==> src/rtl/mem_port_arbiter.sv <==
// Single-port RAM arbiter between instruction fetch and data access.
// Each access runs SETUP, WAIT_CYCLES of STROBE, then HOLD (the done cycle).
module mem_port_arbiter #(
  parameter int WAIT_CYCLES = 2
) (
  input  logic        clk,
  input  logic        rst,
  input  logic        ifReq,
  input  logic [15:0] ifAddr,
  input  logic [1:0]  memControl,
  input  logic [15:0] memAddr,
  input  logic [15:0] memWdata,
  output logic        ifDone,
  output logic [15:0] ifData,
  output logic        memDone,
  output logic [15:0] memRdata,
  output logic        stall,
  output logic [15:0] ramAddr,
  output logic [15:0] ramWdata,
  output logic        ramCE,
  output logic        ramOE,
  output logic        ramWE,
  output logic        ramDrive,
  input  logic [15:0] ramRdata
);

  typedef enum logic [1:0] {
    IDLE   = 2'b00,
    SETUP  = 2'b01,
    STROBE = 2'b10,
    HOLD   = 2'b11
  } state_t;

  localparam logic [3:0] STROBE_LOAD = 4'(WAIT_CYCLES - 1);

  state_t      state_r, state_s;
  logic [3:0]  cnt_r, cnt_s;
  logic        fetch_waited_r, fetch_waited_s;
  logic        who_r, who_s;
  logic        wr_r, wr_s;
  logic [15:0] addr_s, wdata_s;
  logic        cap_s;
  logic        data_req_s, if_pend_s, mem_pend_s;
  logic        ce_s, oe_s, we_s, drive_s, if_done_s, mem_done_s;

  // A requester is still asserting during its own HOLD cycle, so exclude it there.
  always_comb begin
    data_req_s = (memControl == 2'b10) || (memControl == 2'b01);
    if_pend_s  = ifReq && !((state_r == HOLD) && who_r);
    mem_pend_s = data_req_s && !((state_r == HOLD) && !who_r);
  end

  // Next-state, arbitration and latch of the granted request.
  always_comb begin
    state_s        = state_r;
    cnt_s          = cnt_r;
    fetch_waited_s = fetch_waited_r;
    who_s          = who_r;
    wr_s           = wr_r;
    addr_s         = ramAddr;
    wdata_s        = ramWdata;
    cap_s          = 1'b0;
    case (state_r)
      IDLE, HOLD: begin
        if (mem_pend_s && !(fetch_waited_r && if_pend_s)) begin
          state_s        = SETUP;
          who_s          = 1'b0;
          wr_s           = (memControl == 2'b01);
          addr_s         = memAddr;
          wdata_s        = memWdata;
          fetch_waited_s = fetch_waited_r || ifReq;
        end else if (if_pend_s) begin
          state_s        = SETUP;
          who_s          = 1'b1;
          wr_s           = 1'b0;
          addr_s         = ifAddr;
          fetch_waited_s = 1'b0;
        end else begin
          state_s = IDLE;
        end
      end
      SETUP: begin
        state_s = STROBE;
        cnt_s   = STROBE_LOAD;
      end
      STROBE: begin
        if (cnt_r == 4'd0) begin
          state_s = HOLD;
          cap_s   = !wr_r;
        end else begin
          cnt_s = cnt_r - 4'd1;
        end
      end
      default: begin
        state_s = IDLE;
      end
    endcase
  end

  // RAM strobes and done pulses are decoded from the next state so they leave a flop.
  always_comb begin
    ce_s       = (state_s != IDLE);
    oe_s       = (state_s == STROBE) && !wr_s;
    we_s       = (state_s == STROBE) && wr_s;
    drive_s    = ce_s && wr_s;
    if_done_s  = (state_s == HOLD) && who_s;
    mem_done_s = (state_s == HOLD) && !who_s;
  end

  // State, latched request and registered outputs.
  always_ff @(posedge clk or negedge rst) begin
    if (!rst) begin
      state_r        <= IDLE;
      cnt_r          <= 4'd0;
      fetch_waited_r <= 1'b0;
      who_r          <= 1'b0;
      wr_r           <= 1'b0;
      ramAddr        <= 16'hFFFF;
      ramWdata       <= 16'h0000;
      ramCE          <= 1'b0;
      ramOE          <= 1'b0;
      ramWE          <= 1'b0;
      ramDrive       <= 1'b0;
      ifDone         <= 1'b0;
      memDone        <= 1'b0;
      ifData         <= 16'h0000;
      memRdata       <= 16'h0000;
    end else begin
      state_r        <= state_s;
      cnt_r          <= cnt_s;
      fetch_waited_r <= fetch_waited_s;
      who_r          <= who_s;
      wr_r           <= wr_s;
      ramAddr        <= addr_s;
      ramWdata       <= wdata_s;
      ramCE          <= ce_s;
      ramOE          <= oe_s;
      ramWE          <= we_s;
      ramDrive       <= drive_s;
      ifDone         <= if_done_s;
      memDone        <= mem_done_s;
      if (cap_s && who_r) begin
        ifData <= ramRdata;
      end
      if (cap_s && !who_r) begin
        memRdata <= ramRdata;
      end
    end
  end

  assign stall = rst && ((ifReq && !ifDone) || (data_req_s && !memDone));

endmodule

==> config.mk <==
export PLATFORM = ihp-sg13g2
export DESIGN_NAME = mem_port_arbiter
export DESIGN_NICKNAME = d
export VERILOG_FILES = /design/src/rtl/mem_port_arbiter.sv
export SDC_FILE = /design/constraint.sdc
export NUM_CORES = 1
export LEC_CHECK = 0
export BUFFER_PORTS_ARGS = -buffer_cell sg13g2_buf_2
export CAP_MARGIN = 30
export CORE_ASPECT_RATIO = 0.75
export CORE_MARGIN = 24
export CORE_UTILIZATION = 40
export DETAILED_ROUTE_END_ITERATION = 10
export PLACE_DENSITY = 0.68
export SLEW_MARGIN = 10
export SYNTH_ARGS = -nofsm -noshare
export SYNTH_HDL_FRONTEND = slang
export SYNTH_SLANG_ARGS = --single-unit
==> constraint.sdc <==
create_clock -name clk -period 1.7 [get_ports clk]
set_clock_uncertainty 0.1 [all_clocks]
set_input_delay 0.085 -clock clk [delete_from_list [all_inputs] [get_ports clk]]
set_output_delay 0.085 -clock clk [all_outputs]
set_load 0.02 [all_outputs]
==> ihp-sg13g2_excerpts/config.mk <==
# Some lines of ihp-sg13g2/config.mk
# The design's config.mk overrides what is set with ?=.
export DONT_USE_CELLS += \
sg13g2_lgcp_1 \
sg13g2_sighold \
sg13g2_slgcp_1 \
sg13g2_dfrbp_2
export MIN_ROUTING_LAYER    ?= Metal2
export MAX_ROUTING_LAYER    ?= Metal5
==> ihp-sg13g2_excerpts/tech.lef <==
# Some lines of ihp-sg13g2/lef/sg13g2_tech.lef
LAYER Metal1
  TYPE ROUTING ;
  DIRECTION HORIZONTAL ;
  PITCH 0.42 ;
  WIDTH 0.16 ;
END Metal1
LAYER Metal2
  TYPE ROUTING ;
  DIRECTION VERTICAL ;
  PITCH 0.48 ;
  WIDTH 0.20 ;
END Metal2
LAYER Metal3
  TYPE ROUTING ;
  DIRECTION HORIZONTAL ;
  PITCH 0.42 ;
  WIDTH 0.20 ;
END Metal3
LAYER Metal4
  TYPE ROUTING ;
  DIRECTION VERTICAL ;
  PITCH 0.48 ;
  WIDTH 0.20 ;
END Metal4
LAYER Metal5
  TYPE ROUTING ;
  DIRECTION HORIZONTAL ;
  PITCH 0.42 ;
  WIDTH 0.20 ;
END Metal5
# Some lines of ihp-sg13g2/lef/sg13g2_stdcell.lef
SITE CoreSite
  CLASS CORE ;
  SIZE 0.48 BY 3.78 ;
END CoreSite
==> ihp-sg13g2_excerpts/setRC.tcl <==
# Some lines of ihp-sg13g2/setRC.tcl
# Resistance in kohm and capacitance in pF, per um of wire. Final timing uses extracted values instead.
set_layer_rc -layer Metal2 -resistance 2.53519E-03 -capacitance 1.69121E-04
set_layer_rc -layer Metal3 -resistance 1.54329E-03 -capacitance 1.82832E-04
set_layer_rc -layer Metal4 -resistance 6.31424E-04 -capacitance 1.66454E-04
set_layer_rc -layer Metal5 -resistance 6.84051E-04 -capacitance 8.57431E-05
set_wire_rc -signal -resistance 2.07259E-03 -capacitance 1.73072E-04
set_wire_rc -clock -resistance 2.48603E-03 -capacitance 1.44812E-04
==> ihp-sg13g2_excerpts/cells.lib <==
/* Parts of the Liberty data used for synthesis and timing (excerpt, values as in the source).
   Cells: for some kinds of gate, the type with the most instances after synthesis (run 1). Some
   cells of the worst setup path after synthesis (run 1) are included. Some of that path's arcs have
   their delay table, in full. Of an arc's conditions, only those that set its delay on the path are
   kept. Other cells, attributes and tables are omitted. */
/* ihp-sg13g2/lib/sg13g2_stdcell_typ_1p20V_25C.lib */
library (sg13g2_stdcell_typ_1p20V_25C) {
  delay_model : table_lookup;
  capacitive_load_unit (1,pf);
  leakage_power_unit : "1pW";
  time_unit : "1ns";
  voltage_unit : "1V";
  nom_temperature : 25;
  nom_voltage : 1.2;
  operating_conditions (sg13g2_stdcell_typ_1p20V_25C) {
    process : 1;
    temperature : 25;
    voltage : 1.2;
  }
  lu_table_template (TIMING_DELAY_7x7ds1) {
    variable_1 : input_net_transition;
    variable_2 : total_output_net_capacitance;
  }
  cell (sg13g2_dfrbpq_1) {
    area : 48.9888;
    cell_leakage_power : 510.516;
    pin (Q) {
      direction : "output";
      function : "IQ";
    }
    pin (CLK) {
      direction : "input";
      capacitance : 0.00276968;
    }
    pin (D) {
      direction : "input";
      capacitance : 0.00141962;
    }
    pin (RESET_B) {
      direction : "input";
      capacitance : 0.00508666;
    }
    ff (IQ,IQN) {
      clear : "RESET_B'";
      clocked_on : "CLK";
      next_state : "D";
    }
  }
  cell (sg13g2_inv_1) {
    area : 5.4432;
    cell_leakage_power : 63.0032;
    pin (Y) {
      direction : "output";
      function : "!(A)";
    }
    pin (A) {
      direction : "input";
      capacitance : 0.00286745;
    }
  }
  cell (sg13g2_mux2_1) {
    area : 18.144;
    cell_leakage_power : 246.339;
    pin (X) {
      direction : "output";
      function : "(!S*A0)+(S*A1)";
      timing () {
        related_pin : "S";
        timing_sense : negative_unate;
        timing_type : combinational;
        when : "(A0 * !A1)";
        cell_fall (TIMING_DELAY_7x7ds1) {
          index_1 ("0.0186, 0.0966, 0.174, 0.3294, 0.6408, 1.263, 2.5074");
          index_2 ("0.001, 0.0234, 0.039, 0.0648, 0.108, 0.18, 0.3");
          values ( \
            "0.138607, 0.204684, 0.240811, 0.299048, 0.395457, 0.555442, 0.821987", \
            "0.171992, 0.237997, 0.274246, 0.332492, 0.428918, 0.58914, 0.855724", \
            "0.193266, 0.259153, 0.295551, 0.353757, 0.450214, 0.610351, 0.876965", \
            "0.223782, 0.289763, 0.326061, 0.384371, 0.480781, 0.640974, 0.90745", \
            "0.268417, 0.334422, 0.370815, 0.429111, 0.525507, 0.685743, 0.952196", \
            "0.330238, 0.396961, 0.433315, 0.491585, 0.588106, 0.748273, 1.01484", \
            "0.412935, 0.481315, 0.517845, 0.576458, 0.672935, 0.833431, 1.0999" \
          );
        }
      }
    }
    pin (A0) {
      direction : "input";
      capacitance : 0.00278055;
    }
    pin (A1) {
      direction : "input";
      capacitance : 0.00288461;
    }
    pin (S) {
      direction : "input";
      capacitance : 0.00505031;
    }
  }
  cell (sg13g2_nand2_1) {
    area : 7.2576;
    cell_leakage_power : 81.2456;
    pin (Y) {
      direction : "output";
      function : "!(A*B)";
    }
    pin (A) {
      direction : "input";
      capacitance : 0.00288593;
    }
    pin (B) {
      direction : "input";
      capacitance : 0.00297812;
    }
  }
  cell (sg13g2_nand2b_2) {
    area : 14.5152;
    pin (Y) {
      direction : "output";
      function : "!(!A_N*B)";
      timing () {
        related_pin : "A_N";
        timing_sense : positive_unate;
        timing_type : combinational;
        cell_fall (TIMING_DELAY_7x7ds1) {
          index_1 ("0.0186, 0.0966, 0.174, 0.3294, 0.6408, 1.263, 2.5074");
          index_2 ("0.001, 0.0468, 0.078, 0.1296, 0.216, 0.36, 0.6");
          values ( \
            "0.0842136, 0.188233, 0.254974, 0.364938, 0.548765, 0.855287, 1.36588", \
            "0.122387, 0.226631, 0.293458, 0.40356, 0.587554, 0.894106, 1.40512", \
            "0.148539, 0.254066, 0.320917, 0.431082, 0.615266, 0.92166, 1.43262", \
            "0.18721, 0.295218, 0.362141, 0.472347, 0.656424, 0.963047, 1.47398", \
            "0.240283, 0.354225, 0.421262, 0.53126, 0.715459, 1.02227, 1.53309", \
            "0.305728, 0.43165, 0.497936, 0.608675, 0.79228, 1.09934, 1.60973", \
            "0.386684, 0.53154, 0.601177, 0.71073, 0.894434, 1.20021, 1.71059" \
          );
        }
      }
    }
    pin (A_N) {
      direction : "input";
      capacitance : 0.00219968;
    }
    pin (B) {
      direction : "input";
      capacitance : 0.00561566;
    }
  }
  cell (sg13g2_o21ai_1) {
    area : 9.072;
    cell_leakage_power : 126.64;
    pin (Y) {
      direction : "output";
      function : "!((A1+A2)*B1)";
    }
    pin (A1) {
      direction : "input";
      capacitance : 0.00337155;
    }
    pin (A2) {
      direction : "input";
      capacitance : 0.0033406;
    }
    pin (B1) {
      direction : "input";
      capacitance : 0.00320963;
    }
  }
}
### Cells and area after synthesis (run 1), for the excerpt's cell types

Cells by type:

| cell | count | total area (µm²) |
|---|---|---|
| dfrbpq_1 | 79 | 3870.1 |
| mux2_1 | 64 | 1161.2 |
| o21ai_1 | 23 | 208.7 |
| nand2_1 | 21 | 152.4 |
| inv_1 | 21 | 114.3 |
| nand2b_2 | 1 | 14.5 |
| types not in the excerpt (22) | 60 | 620.4 |
| total | 269 | 6141.6 |

### Worst setup path after synthesis (run 1), arc by arc

No wires, ideal clock.

| launch | value |
|---|---|
| kind | reg2reg |
| clock arrival at the launching flip-flop | 0.0000 ns |

Arcs:

| cell | arc | transitions | input slew (ns) | load (pF) | cell delay (ns) |
|---|---|---|---|---|---|
| dfrbpq_1 | CLK->Q | rise->fall | 0.0000 | 0.0095 | 0.1660 |
| nand2b_2 | A_N->Y | fall->fall | 0.0388 | 0.0107 | 0.1162 |
| nand2b_1 | A_N->Y | fall->fall | 0.0516 | 0.0076 | 0.1045 |
| or2_1 | B->X | fall->fall | 0.0628 | 0.0138 | 0.1414 |
| nor3_2 | C->Y | fall->rise | 0.0596 | 0.0393 | 0.2344 |
| buf_8 | A->X | rise->rise | 0.2772 | 0.0510 | 0.1631 |
| mux2_1 | S->X | rise->fall | 0.0490 | 0.0014 | 0.1529 |

| end of the path | value |
|---|---|
| arrival | 1.0785 ns |
| required time | 1.4779 ns |
| setup slack | 0.3995 ns |

==> impl_metrics.csv, run 1 <==
group,metric,value,unit
global_route,use_metal2,0.178,
timing,setup_ws,0.112,ns
layout,area_growth,53.7,%
power,powerDensity,921,mW/mm²
place,globalplace.congestion,0.582,
critical_path,crit_arrival,1.65,ns
clocking,cts.sinks,79,
outcome,status,"complete, but fails checks",
clocking,cts_tree,"built",
clocking,root_buffer,"buf_8",
timing,slew_headroom,0.906,
route,drt_iter0_drc,122,
clocking,clk_pin_slew,0.03,ns
global_route,global_route.usage.metal4,0,
timing,worstMarginPinSlew,0.237,ns
clocking,clk_path_buf_depth,2,
global_route,track_usage,0.0692,
critical_path,r2r-end,"ramAddr[13]",
timing,hold_violations,0,
floorplan,design.portCount,140,
critical_path,critPathCapture,"ramAddr[13]",
logic_synthesis,ys_types,28,
critical_path,startpoint,"state_r[1]",
critical_path,crit_path_start_kind,"register",
floorplan,rows,27,
critical_path,regToRegSetupSlack,0.11,ns
global_route,grt_pass1_wl,22600,µm
critical_path,required,1.76,ns
logic_synthesis,syn-num-nets,338,
job,cap_violations,0,
layout,final_net_count,587,
timing,fin_hold_ws,0.0183,ns
place,port_buffers,139,
timing,setup_viol,0,
layout,fin_area,0.00944,mm²
global_route,metal3_usage,0.107,
power,vdd_drop_max,6.36,mV
worst_hold_path,hold_path_class,"input port to register",
outcome,violations,"max-fanout violations",
logic_synthesis,seq_area_frac_synth,0.630,
layout,layout-drive-gt1-share,0.329,
logic_synthesis,ys_warn_count,1,
floorplan,placeableCoreArea,0.0146,mm²
clocking,insertion_delay,0.28,ns
timing,drv_fanout,1,
global_route,busiest_layer,"Metal2",
timing,layout_min_cycle_time,1.59,ns
timing,fmax,0.630,GHz
logic_synthesis,synth_cells,269,
place,post-place-ws,0.189,ns
logic_synthesis,syn_area,0.00614,mm²
global_route,overflow,0,
critical_path,rr_worst_depth,8,
floorplan,n_tap_cell,0,
layout,diodes,0,
critical_path,path_class,"register to register",
global_route,antenna_found_initial,0,
route,drt_pre_antenna_iters,4,
floorplan,start_util,0.421,
logic_synthesis,synth_seq_cells,79,
critical_path,reg2reg_from,"state_r[1]",
floorplan,die_area,0.0297,mm²
global_route,grt_max_degree,17,
clocking,cts_made_buffers,17,
route,wirelength,15100,µm
place,hpwl,11100,µm
timing,rsz0062_at_grt,"no",
floorplan,die_height,155,µm
place,dpl_cell_area,0.00754,mm²
floorplan,die_x,191,µm
critical_path,cp-end-kind,"register",
route,wl_per_cell,29.2,µm
timing,period_share,0.934,
timing,slew_viol_final,0,
power,p_leak,422,nW
critical_path,cp_max_fo,7,
clocking,cts_htree_levels,4,
route,via_per_inst,5.43,
logic_synthesis,synth.avg_cell_area,22.8,µm²
timing,setup_tns,0,ns
global_route,grt_pass1_vias,3131,
route,detail-route-antenna-nets,0,
route,post-route-drc-count,0,
route,vias,2809,
worst min-delay path by stage:
stage | from | to | slack (ns) | depth (start not counted)
2_1_floorplan | rst | cnt_r[0] | 0.08 | 0
3_3_place_gp | ramAddr[15] | ramAddr[15] | 0.17 | 2
3_5_place_dp | ramAddr[0] | ramAddr[0] | 0.18 | 2
4_1_cts | memControl[0] | ramDrive | 0.003 | 4
5_1_grt | memControl[0] | ramDrive | 0.02 | 4
6_report | memControl[0] | ramDrive | 0.02 | 4
sequential cells by signal, summed over array words and instances (netlist names):
name	count
state_r	2
who_r	1
ramAddr	16
ifData	16
fetch_waited_r	1
ramWE	1
ramWdata	16
ifDone	1
ramCE	1
memRdata	16
ramDrive	1
cnt_r	4
memDone	1
wr_r	1
ramOE	1
Yosys cell counts:
cell / number / area [µm²]
nand2b_2: 1 / 14.5
nor2b_1: 1 / 9.07
buf_1: 4 / 29.0
nand3_1: 3 / 27.2
nand2b_1: 6 / 54.4
nor3_1: 2 / 18.1
inv_1: 21 / 114
or2_1: 3 / 27.2
a22oi_1: 3 / 32.5
xor2_1: 1 / 14.5
a21o_1: 1 / 12.7
nand3b_1: 3 / 38.1
nand2_1: 21 / 152
a21oi_2: 1 / 14.5
nand2_2: 1 / 10.9
nor3_2: 2 / 32.7
or3_1: 1 / 12.7
buf_2: 3 / 27.2
mux2_1: 64 / 1160
dfrbpq_1: 79 / 3870
nor2_1: 4 / 29.0
and2_1: 8 / 72.6
and3_1: 2 / 25.4
buf_4: 3 / 43.5
nor4_1: 1 / 10.9
o21ai_1: 23 / 209
a21oi_1: 6 / 54.4
buf_8: 1 / 23.6
critical path, cell delays in order (launching register included):
cell	delay, ns
dfrbpq_1	0.24
inv_1	0.11
o21ai_1	0.12
nand3_1	0.09
buf_4	0.10
buf_1	0.10
mux2_1	0.14
dlygate4sd3_1	0.39
o21ai_1	0.07
cell families after synthesis:
family / share of synthesized area
simple gates: 0.0872
buf+inv: 0.0387
xor+xnor: 0.00236
flops: 0.630
mux: 0.189
compound gates: 0.0526
per-stage QoR:
step / power (mW) / util / std cells
6_report: 8.69 / 0.647 / 517
3_3_place_gp: 6.48 / 0.517 / 428
3_5_place_dp: 6.52 / 0.517 / 428
2_1_floorplan: 5.49 / - / 269
5_1_grt: 9.12 / 0.647 / 517
4_1_cts: 8.73 / 0.645 / 514
cell type report:
type / count / area [µm²]
Clock buffer: 17 / 749
Fill cell: 659 / 5160
Multi-Input combinational cell: 158 / 2030
Inverter: 21 / 114
Timing Repair Buffer: 241 / 2670
Sequential cell: 79 / 3870
Clock inverter: 1 / 5.44
per-layer routing:
metal	part of all wire	wire (µm)
Metal5	0	0
Metal4	0.011	162
Metal3	0.43	6550
Metal2	0.55	8360
layout by cell type (no fill, tap or decap), drive strengths merged:
cell type,synthesis,layout
o21ai,23,23
dlygate4sd3,0,68
inv,21,22
nand2b,7,7
and2,8,8
nor2,4,4
a22oi,3,3
dfrbpq,79,79
nand2,22,22
nand3,3,3
or2,3,3
mux2,64,64
nor4,1,1
or3,1,1
nor3,4,4
buf,11,190
and3,2,2
a21o,1,1
nor2b,1,1
a21oi,7,7
xor2,1,1
nand3b,3,3
what timing repair did:
item,4_1_cts,5_1_grt
hold endpoints to repair,71,0
endpoints found under the setup margin,0,9
setup buffers,0,3
hold buffers,68,0
resized for setup,0,0
report_power, final:
group / internal [mW] / switching (mW) / total [mW]
combinational: 1.33 / 1.33 / 2.67
sequential: 3.73 / 0.316 / 4.04
clock: 1.41 / 0.574 / 1.98
No activity file was read; power rests on OpenSTA's default activity.
==> run 2, diff against run 1 <==
ABC_AREA = 1   (was not set)
PLACE_DENSITY = 0.67   (was 0.68)
==> run 2 against run 1 <==
Net effect: the flow still finishes with violations (max-fanout violations); clock-buffer cell count stayed put; critical endpoint is now ramAddr[15]; cell area is 0.96% higher; cell count is 16% higher; die area is 1.7% higher; critical path depth is 1 higher; sequential share of layout area is 0.39 points lower; hold slack better by 0.0036 ns; area after synthesis is 2.3% higher; wire length is 3.8% higher; critical path type is now input port to register; register-to-register slack better by 0.03 ns; first-iteration DRC count is 12% higher.
==> impl_metrics.csv, run 2 <==
group,metric,value,unit
outcome,status,"complete, but fails checks",
outcome,violations,"max-fanout violations",
place,post-place-ws,0.211,ns
layout,num-fill-cells,741,
route,wirelength,15600,µm
logic_synthesis,synth_seq_cells,79,
place,port_buffers,139,
logic_synthesis,synth.avg_cell_area,18.1,µm²
layout,area_growth,51.7,%
place,globalplace.congestion,0.549,
timing,slew_viol_final,0,
timing,worstMarginPinSlew,0.377,ns
logic_synthesis,synth_area_leaders,"dfrbpq_1 62%, o21ai_1 7.8%, nand2_1 6.6%",
logic_synthesis,synth_top_area_frac,0.616,
timing,setup_viol,0,
logic_synthesis,ys_warn_count,1,
route,drt_pre_antenna_iters,4,
clocking,cts_tree,"built",
critical_path,cp-end-kind,"register",
layout,final-seq-area,0.00387,mm²
global_route,grt_pass1_wl,23400,µm
global_route,grt_max_degree,17,
floorplan,die_height,157,µm
layout,post-route-util,0.623,
place,hpwl,11400,µm
critical_path,crit_path_start_kind,"input port",
route,drt_iter0_drc,137,
critical_path,path_class,"input port to register",
logic_synthesis,seq_area_frac_synth,0.616,
global_route,track_usage,0.0702,
timing,fin_hold_ws,0.0219,ns
critical_path,required,1.77,ns
clocking,root_buffer,"buf_8",
logic_synthesis,synth_cells,348,
clocking,cts.sinks,79,
clocking,clk_pin_slew,0.03,ns
layout,layout-drive-gt1-share,0.323,
route,wl_per_cell,26.2,µm
route,post-route-drc-count,0,
timing,setup_tns,0,ns
route,via_per_inst,5.19,
layout,multiInputGateArea,0.00187,mm²
floorplan,start_util,0.411,
route,vias,3105,
power,powerDensity,946,mW/mm²
floorplan,rows,28,
layout,final_net_count,668,
timing,hold_violations,0,
timing,fmax,0.633,GHz
global_route,overflow,0,
timing,period_share,0.929,
logic_synthesis,yosys.area.top_type,"dfrbpq_1",
clocking,cts_htree_levels,4,
global_route,antenna_found_initial,0,
floorplan,die_x,193,µm
clocking,cts_made_buffers,17,
floorplan,die_area,0.0302,mm²
logic_synthesis,synth_flop_cell,"dfrbpq_1",
clocking,insertion_delay,0.29,ns
clocking,clk_path_buf_depth,2,
power,p_leak,452,nW
route,detail-route-antenna-nets,0,
timing,drv_fanout,1,
floorplan,placeableCoreArea,0.0153,mm²
timing,layout_min_cycle_time,1.58,ns
logic_synthesis,synthTopCellsByCount,"79 x dfrbpq_1, 64 x inv_1, 57 x nand2_1, 54 x o21ai_1, 16 x mux2_1",
critical_path,crit_arrival,1.65,ns
floorplan,design.portCount,140,
logic_synthesis,yosysMostFrequentCell,"dfrbpq_1",
logic_synthesis,syn-num-nets,417,
layout,layout_commonest_cell,"buf_2",
timing,setup_ws,0.120,ns
layout,diodes,0,
worst_hold_path,hold_path_class,"input port to register",
layout,layout_common_cells,"144 x buf_2, 79 x dfrbpq_1, 67 x dlygate4sd3_1",
job,cap_violations,0,
critical_path,cp_max_fo,8,
global_route,grt_pass1_vias,3378,
timing,slew_headroom,0.850,
power,vdd_drop_max,7.51,mV
floorplan,n_tap_cell,0,
logic_synthesis,ys_types,22,
logic_synthesis,syn_area,0.00628,mm²
-- run 2: changes by cell type in the layout (fill, tap and decap cells not counted), moves of 5 or more --
cell and change:
nand2b_1 -5, buf_1 +9, mux2_1 -48, nand2_1 +36, nand3_1 +7, nor2_2 +13
inv_1 +43, and2_1 -8, o21ai_1 +31, a21oi_2 +11
-- run 2: cell families (layout without fill, tap and decap cells) --
logic type             count (synthesis)  after routing  share of synthesized area
AND/OR/NAND/NOR                       96             96                      0.126
XOR/XNOR                               3              3                    0.00693
flip-flops                            79             79                      0.616
AO/OA/AOI/OAI                         74             74                      0.118
buffers and inverters                 80            330                     0.0872
multiplexers                          16             16                     0.0462
-- run 2: final timing paths --
path	from	end	slack, ns	cells after the start
min in group asynchronous	rst	memRdata[9]	0.30	2
worst max-delay path	memControl[0]	ramAddr[15]	0.12	9
worst min register to register	memRdata[9]	memRdata[9]	0.19	2
max in group asynchronous	rst	ramCE	0.66	4
worst min-delay path	ifReq	fetch_waited_r	0.02	5
worst max register to register	state_r[0]	ramAddr[15]	0.14	8
-- run 2: where the power goes --
group,internal (mW),switching [mW]
clock network,1.41,0.572
logic,1.28,1.67
registers,3.77,0.308
total,6.46,2.55
-- run 2: cell type report --
class / instances / area share
Clock buffer: 17 / 0.0786
Clock inverter: 1 / 0.000571
Inverter: 64 / 0.0366
Multi-Input combinational cell: 189 / 0.196
Sequential cell: 79 / 0.406
Timing Repair Buffer: 248 / 0.282
-- run 2: metal layers --
layer   GRT usage  wire length, µm  vias to the layer above
Metal4          0              126                        0
Metal5          0                0                        -
Metal1          -                -                     1661
Metal3      0.122             7510                       26
Metal2      0.164             8010                     1418
-- run 2: worst max-delay path, stage by stage --
cell and delay, ns:
dlygate4sd3_1 0.35, buf_2 0.09, xor2_1 0.19, nand2_2 0.12
buf_4 0.11, buf_2 0.11, o21ai_1 0.11, dlygate4sd3_1 0.42
a21oi_2 0.06
-- run 2: repair_timing --
| action | in CTS | in global routing |
|---|---|---|
| gates resized for setup | 0 | 2 |
| hold endpoints to repair | 71 | 0 |
| setup buffers | 0 | 3 |
| hold buffers | 67 | 0 |
| endpoints found under the setup margin | 0 | 10 |
-- run 2: through the flow --
step / cells / power, mW / area [µm²]
global route: 598 / 9.48 / 9530
CTS: 595 / 9.02 / 9500
global placement: 510 / 6.74 / 7650
detailed placement: 510 / 6.81 / 7650
finish: 598 / 9.01 / 9530
floorplan: 348 / 5.82 / 6280
==> run 3, diff against run 2 <==
MAX_ROUTING_LAYER = Metal4   (was not set)
==> run 3 against run 2 <==
Net effect: the run still ends with max-fanout violations unresolved; non-clock buffer count unchanged; die area unchanged; combinational power about the same; sequential cell count unchanged; sequential power about the same; power about the same; wire length about the same; hold slack about the same; clock power about the same.
==> impl_metrics.csv, run 3 (same netlist as run 2, synthesis figures left out) <==
group,metric,value,unit
outcome,status,"complete, but fails checks",
outcome,violations,"max-fanout violations",
floorplan,die_x,193,µm
route,vias,3114,
layout,num-fill-cells,741,
clocking,cts_tree,"built",
critical_path,worst_path_largest_cell_delay,0.43,ns
global_route,overflow,0,
global_route,grt_pass1_vias,3402,
route,wl_per_cell,26.2,µm
power,clockPowerShare,0.220,
critical_path,cp.depth,9,
power,vdd_drop_max,7.50,mV
clocking,clk_pin_slew,0.03,ns
power,p_leak,452,nW
critical_path,regToRegSetupSlack,0.11,ns
route,post-route-drc-count,0,
critical_path,crit_path_start_kind,"input port",
global_route,track_usage,0.0976,
route,drt_pre_antenna_iters,4,
critical_path,cp_top_family,"buffers and inverters",
layout,final_net_count,668,
power,seqPwrFrac,0.452,
power,p_int,6.46,mW
worst_hold_path,hold_depth,5,
timing,period_share,0.936,
power,p_sw_frac,0.283,
timing,hold_violations,0,
floorplan,rows,28,
global_route,antenna_found_initial,0,
critical_path,crit_arrival,1.66,ns
timing,layout_min_cycle_time,1.59,ns
layout,multiInputGateArea,0.00187,mm²
route,wirelength,15700,µm
layout,final-seq-area,0.00387,mm²
critical_path,cp_max_fo,8,
layout,area_growth,51.7,%
power,switching_power,2.55,mW
clocking,cts_made_buffers,17,
timing,slew_headroom,0.858,
floorplan,start_util,0.411,
global_route,grt_pass1_wl,23500,µm
clocking,clk_path_buf_depth,2,
critical_path,cp-end-kind,"register",
timing,drv_fanout,1,
job,cap_violations,0,
timing,worstMarginPinSlew,0.357,ns
critical_path,path_buf_inv,5,
route,via_per_inst,5.21,
critical_path,critical_path.slowest_cell,"dlygate4sd3_1",
power,power.total,9.01,mW
layout,layout_common_cells,"144 x buf_2, 79 x dfrbpq_1, 67 x dlygate4sd3_1",
floorplan,n_tap_cell,0,
floorplan,placeableCoreArea,0.0153,mm²
route,drt_iter0_drc,164,
layout,post-route-util,0.623,
worst_hold_path,hold_path_class,"input port to register",
critical_path,required,1.77,ns
timing,slew_viol_final,0,
timing,setup_viol,0,
global_route,grt_max_degree,17,
clocking,insertion_delay,0.29,ns
clocking,cts_htree_levels,4,
critical_path,rr_worst_depth,8,
route,detail-route-antenna-nets,0,
timing,fmax,0.628,GHz
place,hpwl,11400,µm
floorplan,die_height,157,µm
floorplan,design.portCount,140,
layout,layout-drive-gt1-share,0.323,
critical_path,path_class,"input port to register",
place,port_buffers,139,
clocking,cts.sinks,79,
floorplan,die_area,0.0302,mm²
clocking,root_buffer,"buf_8",
critical_path,path_cells,"dlygate4sd3_1 -> buf_2 -> xor2_1 -> nand2_2 -> buf_4 -> buf_2 -> o21ai_1 -> dlygate4sd3_1 -> a21oi_2",
layout,layout_commonest_cell,"buf_2",
power,powerDensity,946,mW/mm²
layout,diodes,0,
place,globalplace.congestion,0.683,
power,p_comb_frac,0.328,
==> run 3: cell counts in the layout (fill, tap and decap cells not counted) <==
No cell type changed its count.
==> run 3: tightest hold or removal path: cells and delay by family <==
kind | cells | cell delay (ns)
simple gates | 1 | 0.03
buf+inv | 2 | 0.13
compound gates | 2 | 0.13
==> run 3: power groups by stage <==
stage	registers (mW)	clock network, mW	logic, mW
after floorplan	4.38	0	1.44
after global placement	4.07	0	2.66
after detailed placement	4.08	0	2.72
after CTS	4.07	2.01	2.94
after global routing	4.15	2.08	3.26
final	4.08	1.98	2.95
==> run 3: metrics by stage <==
step           TNS, ns  instance area, µm²  worst slack, ns  instances  hold WS [ns]
6_report             0                9530            0.109        598        0.0216
5_1_grt        -0.0150                9530          -0.0150        598        0.0175
4_1_cts              0                9500           0.0794        595        0.0146
3_5_place_dp         0                7650            0.211        510         0.178
3_3_place_gp         0                7650            0.332        510         0.177
2_1_floorplan        0                6280            0.592        348        0.0820
==> run 3: layout make-up <==
type	count	area share
multi-input combinational	189	0.196
sequential	79	0.406
timing repair buffer	248	0.282
clock inverter	1	0.000571
clock buffer	17	0.0786
inverter	64	0.0366
==> run 3: layer usage <==
metal	GRT usage	wire length, µm	vias up
Metal3	0.122	7470	31
Metal2	0.164	8050	1424
Metal1	-	-	1659
Metal4	0	129	0
Metal5	-	0	-
==> run 3: timing repair <==
item	CTS	global route
hold buffers	67	0
setup endpoints to repair	0	10
resized for setup	0	2
setup buffers	0	3
endpoints found under the hold margin	71	0
==> run 3: path summary, 6_finish.rpt <==
kind,start,to
hold / removal,ifReq,fetch_waited_r
hold reg to reg,memRdata[9],memRdata[9]
min in group asynchronous,rst,memRdata[9]
setup reg to reg,state_r[0],ramAddr[15]
setup / recovery,memControl[0],ramAddr[15]
max in group asynchronous,rst,ramCE
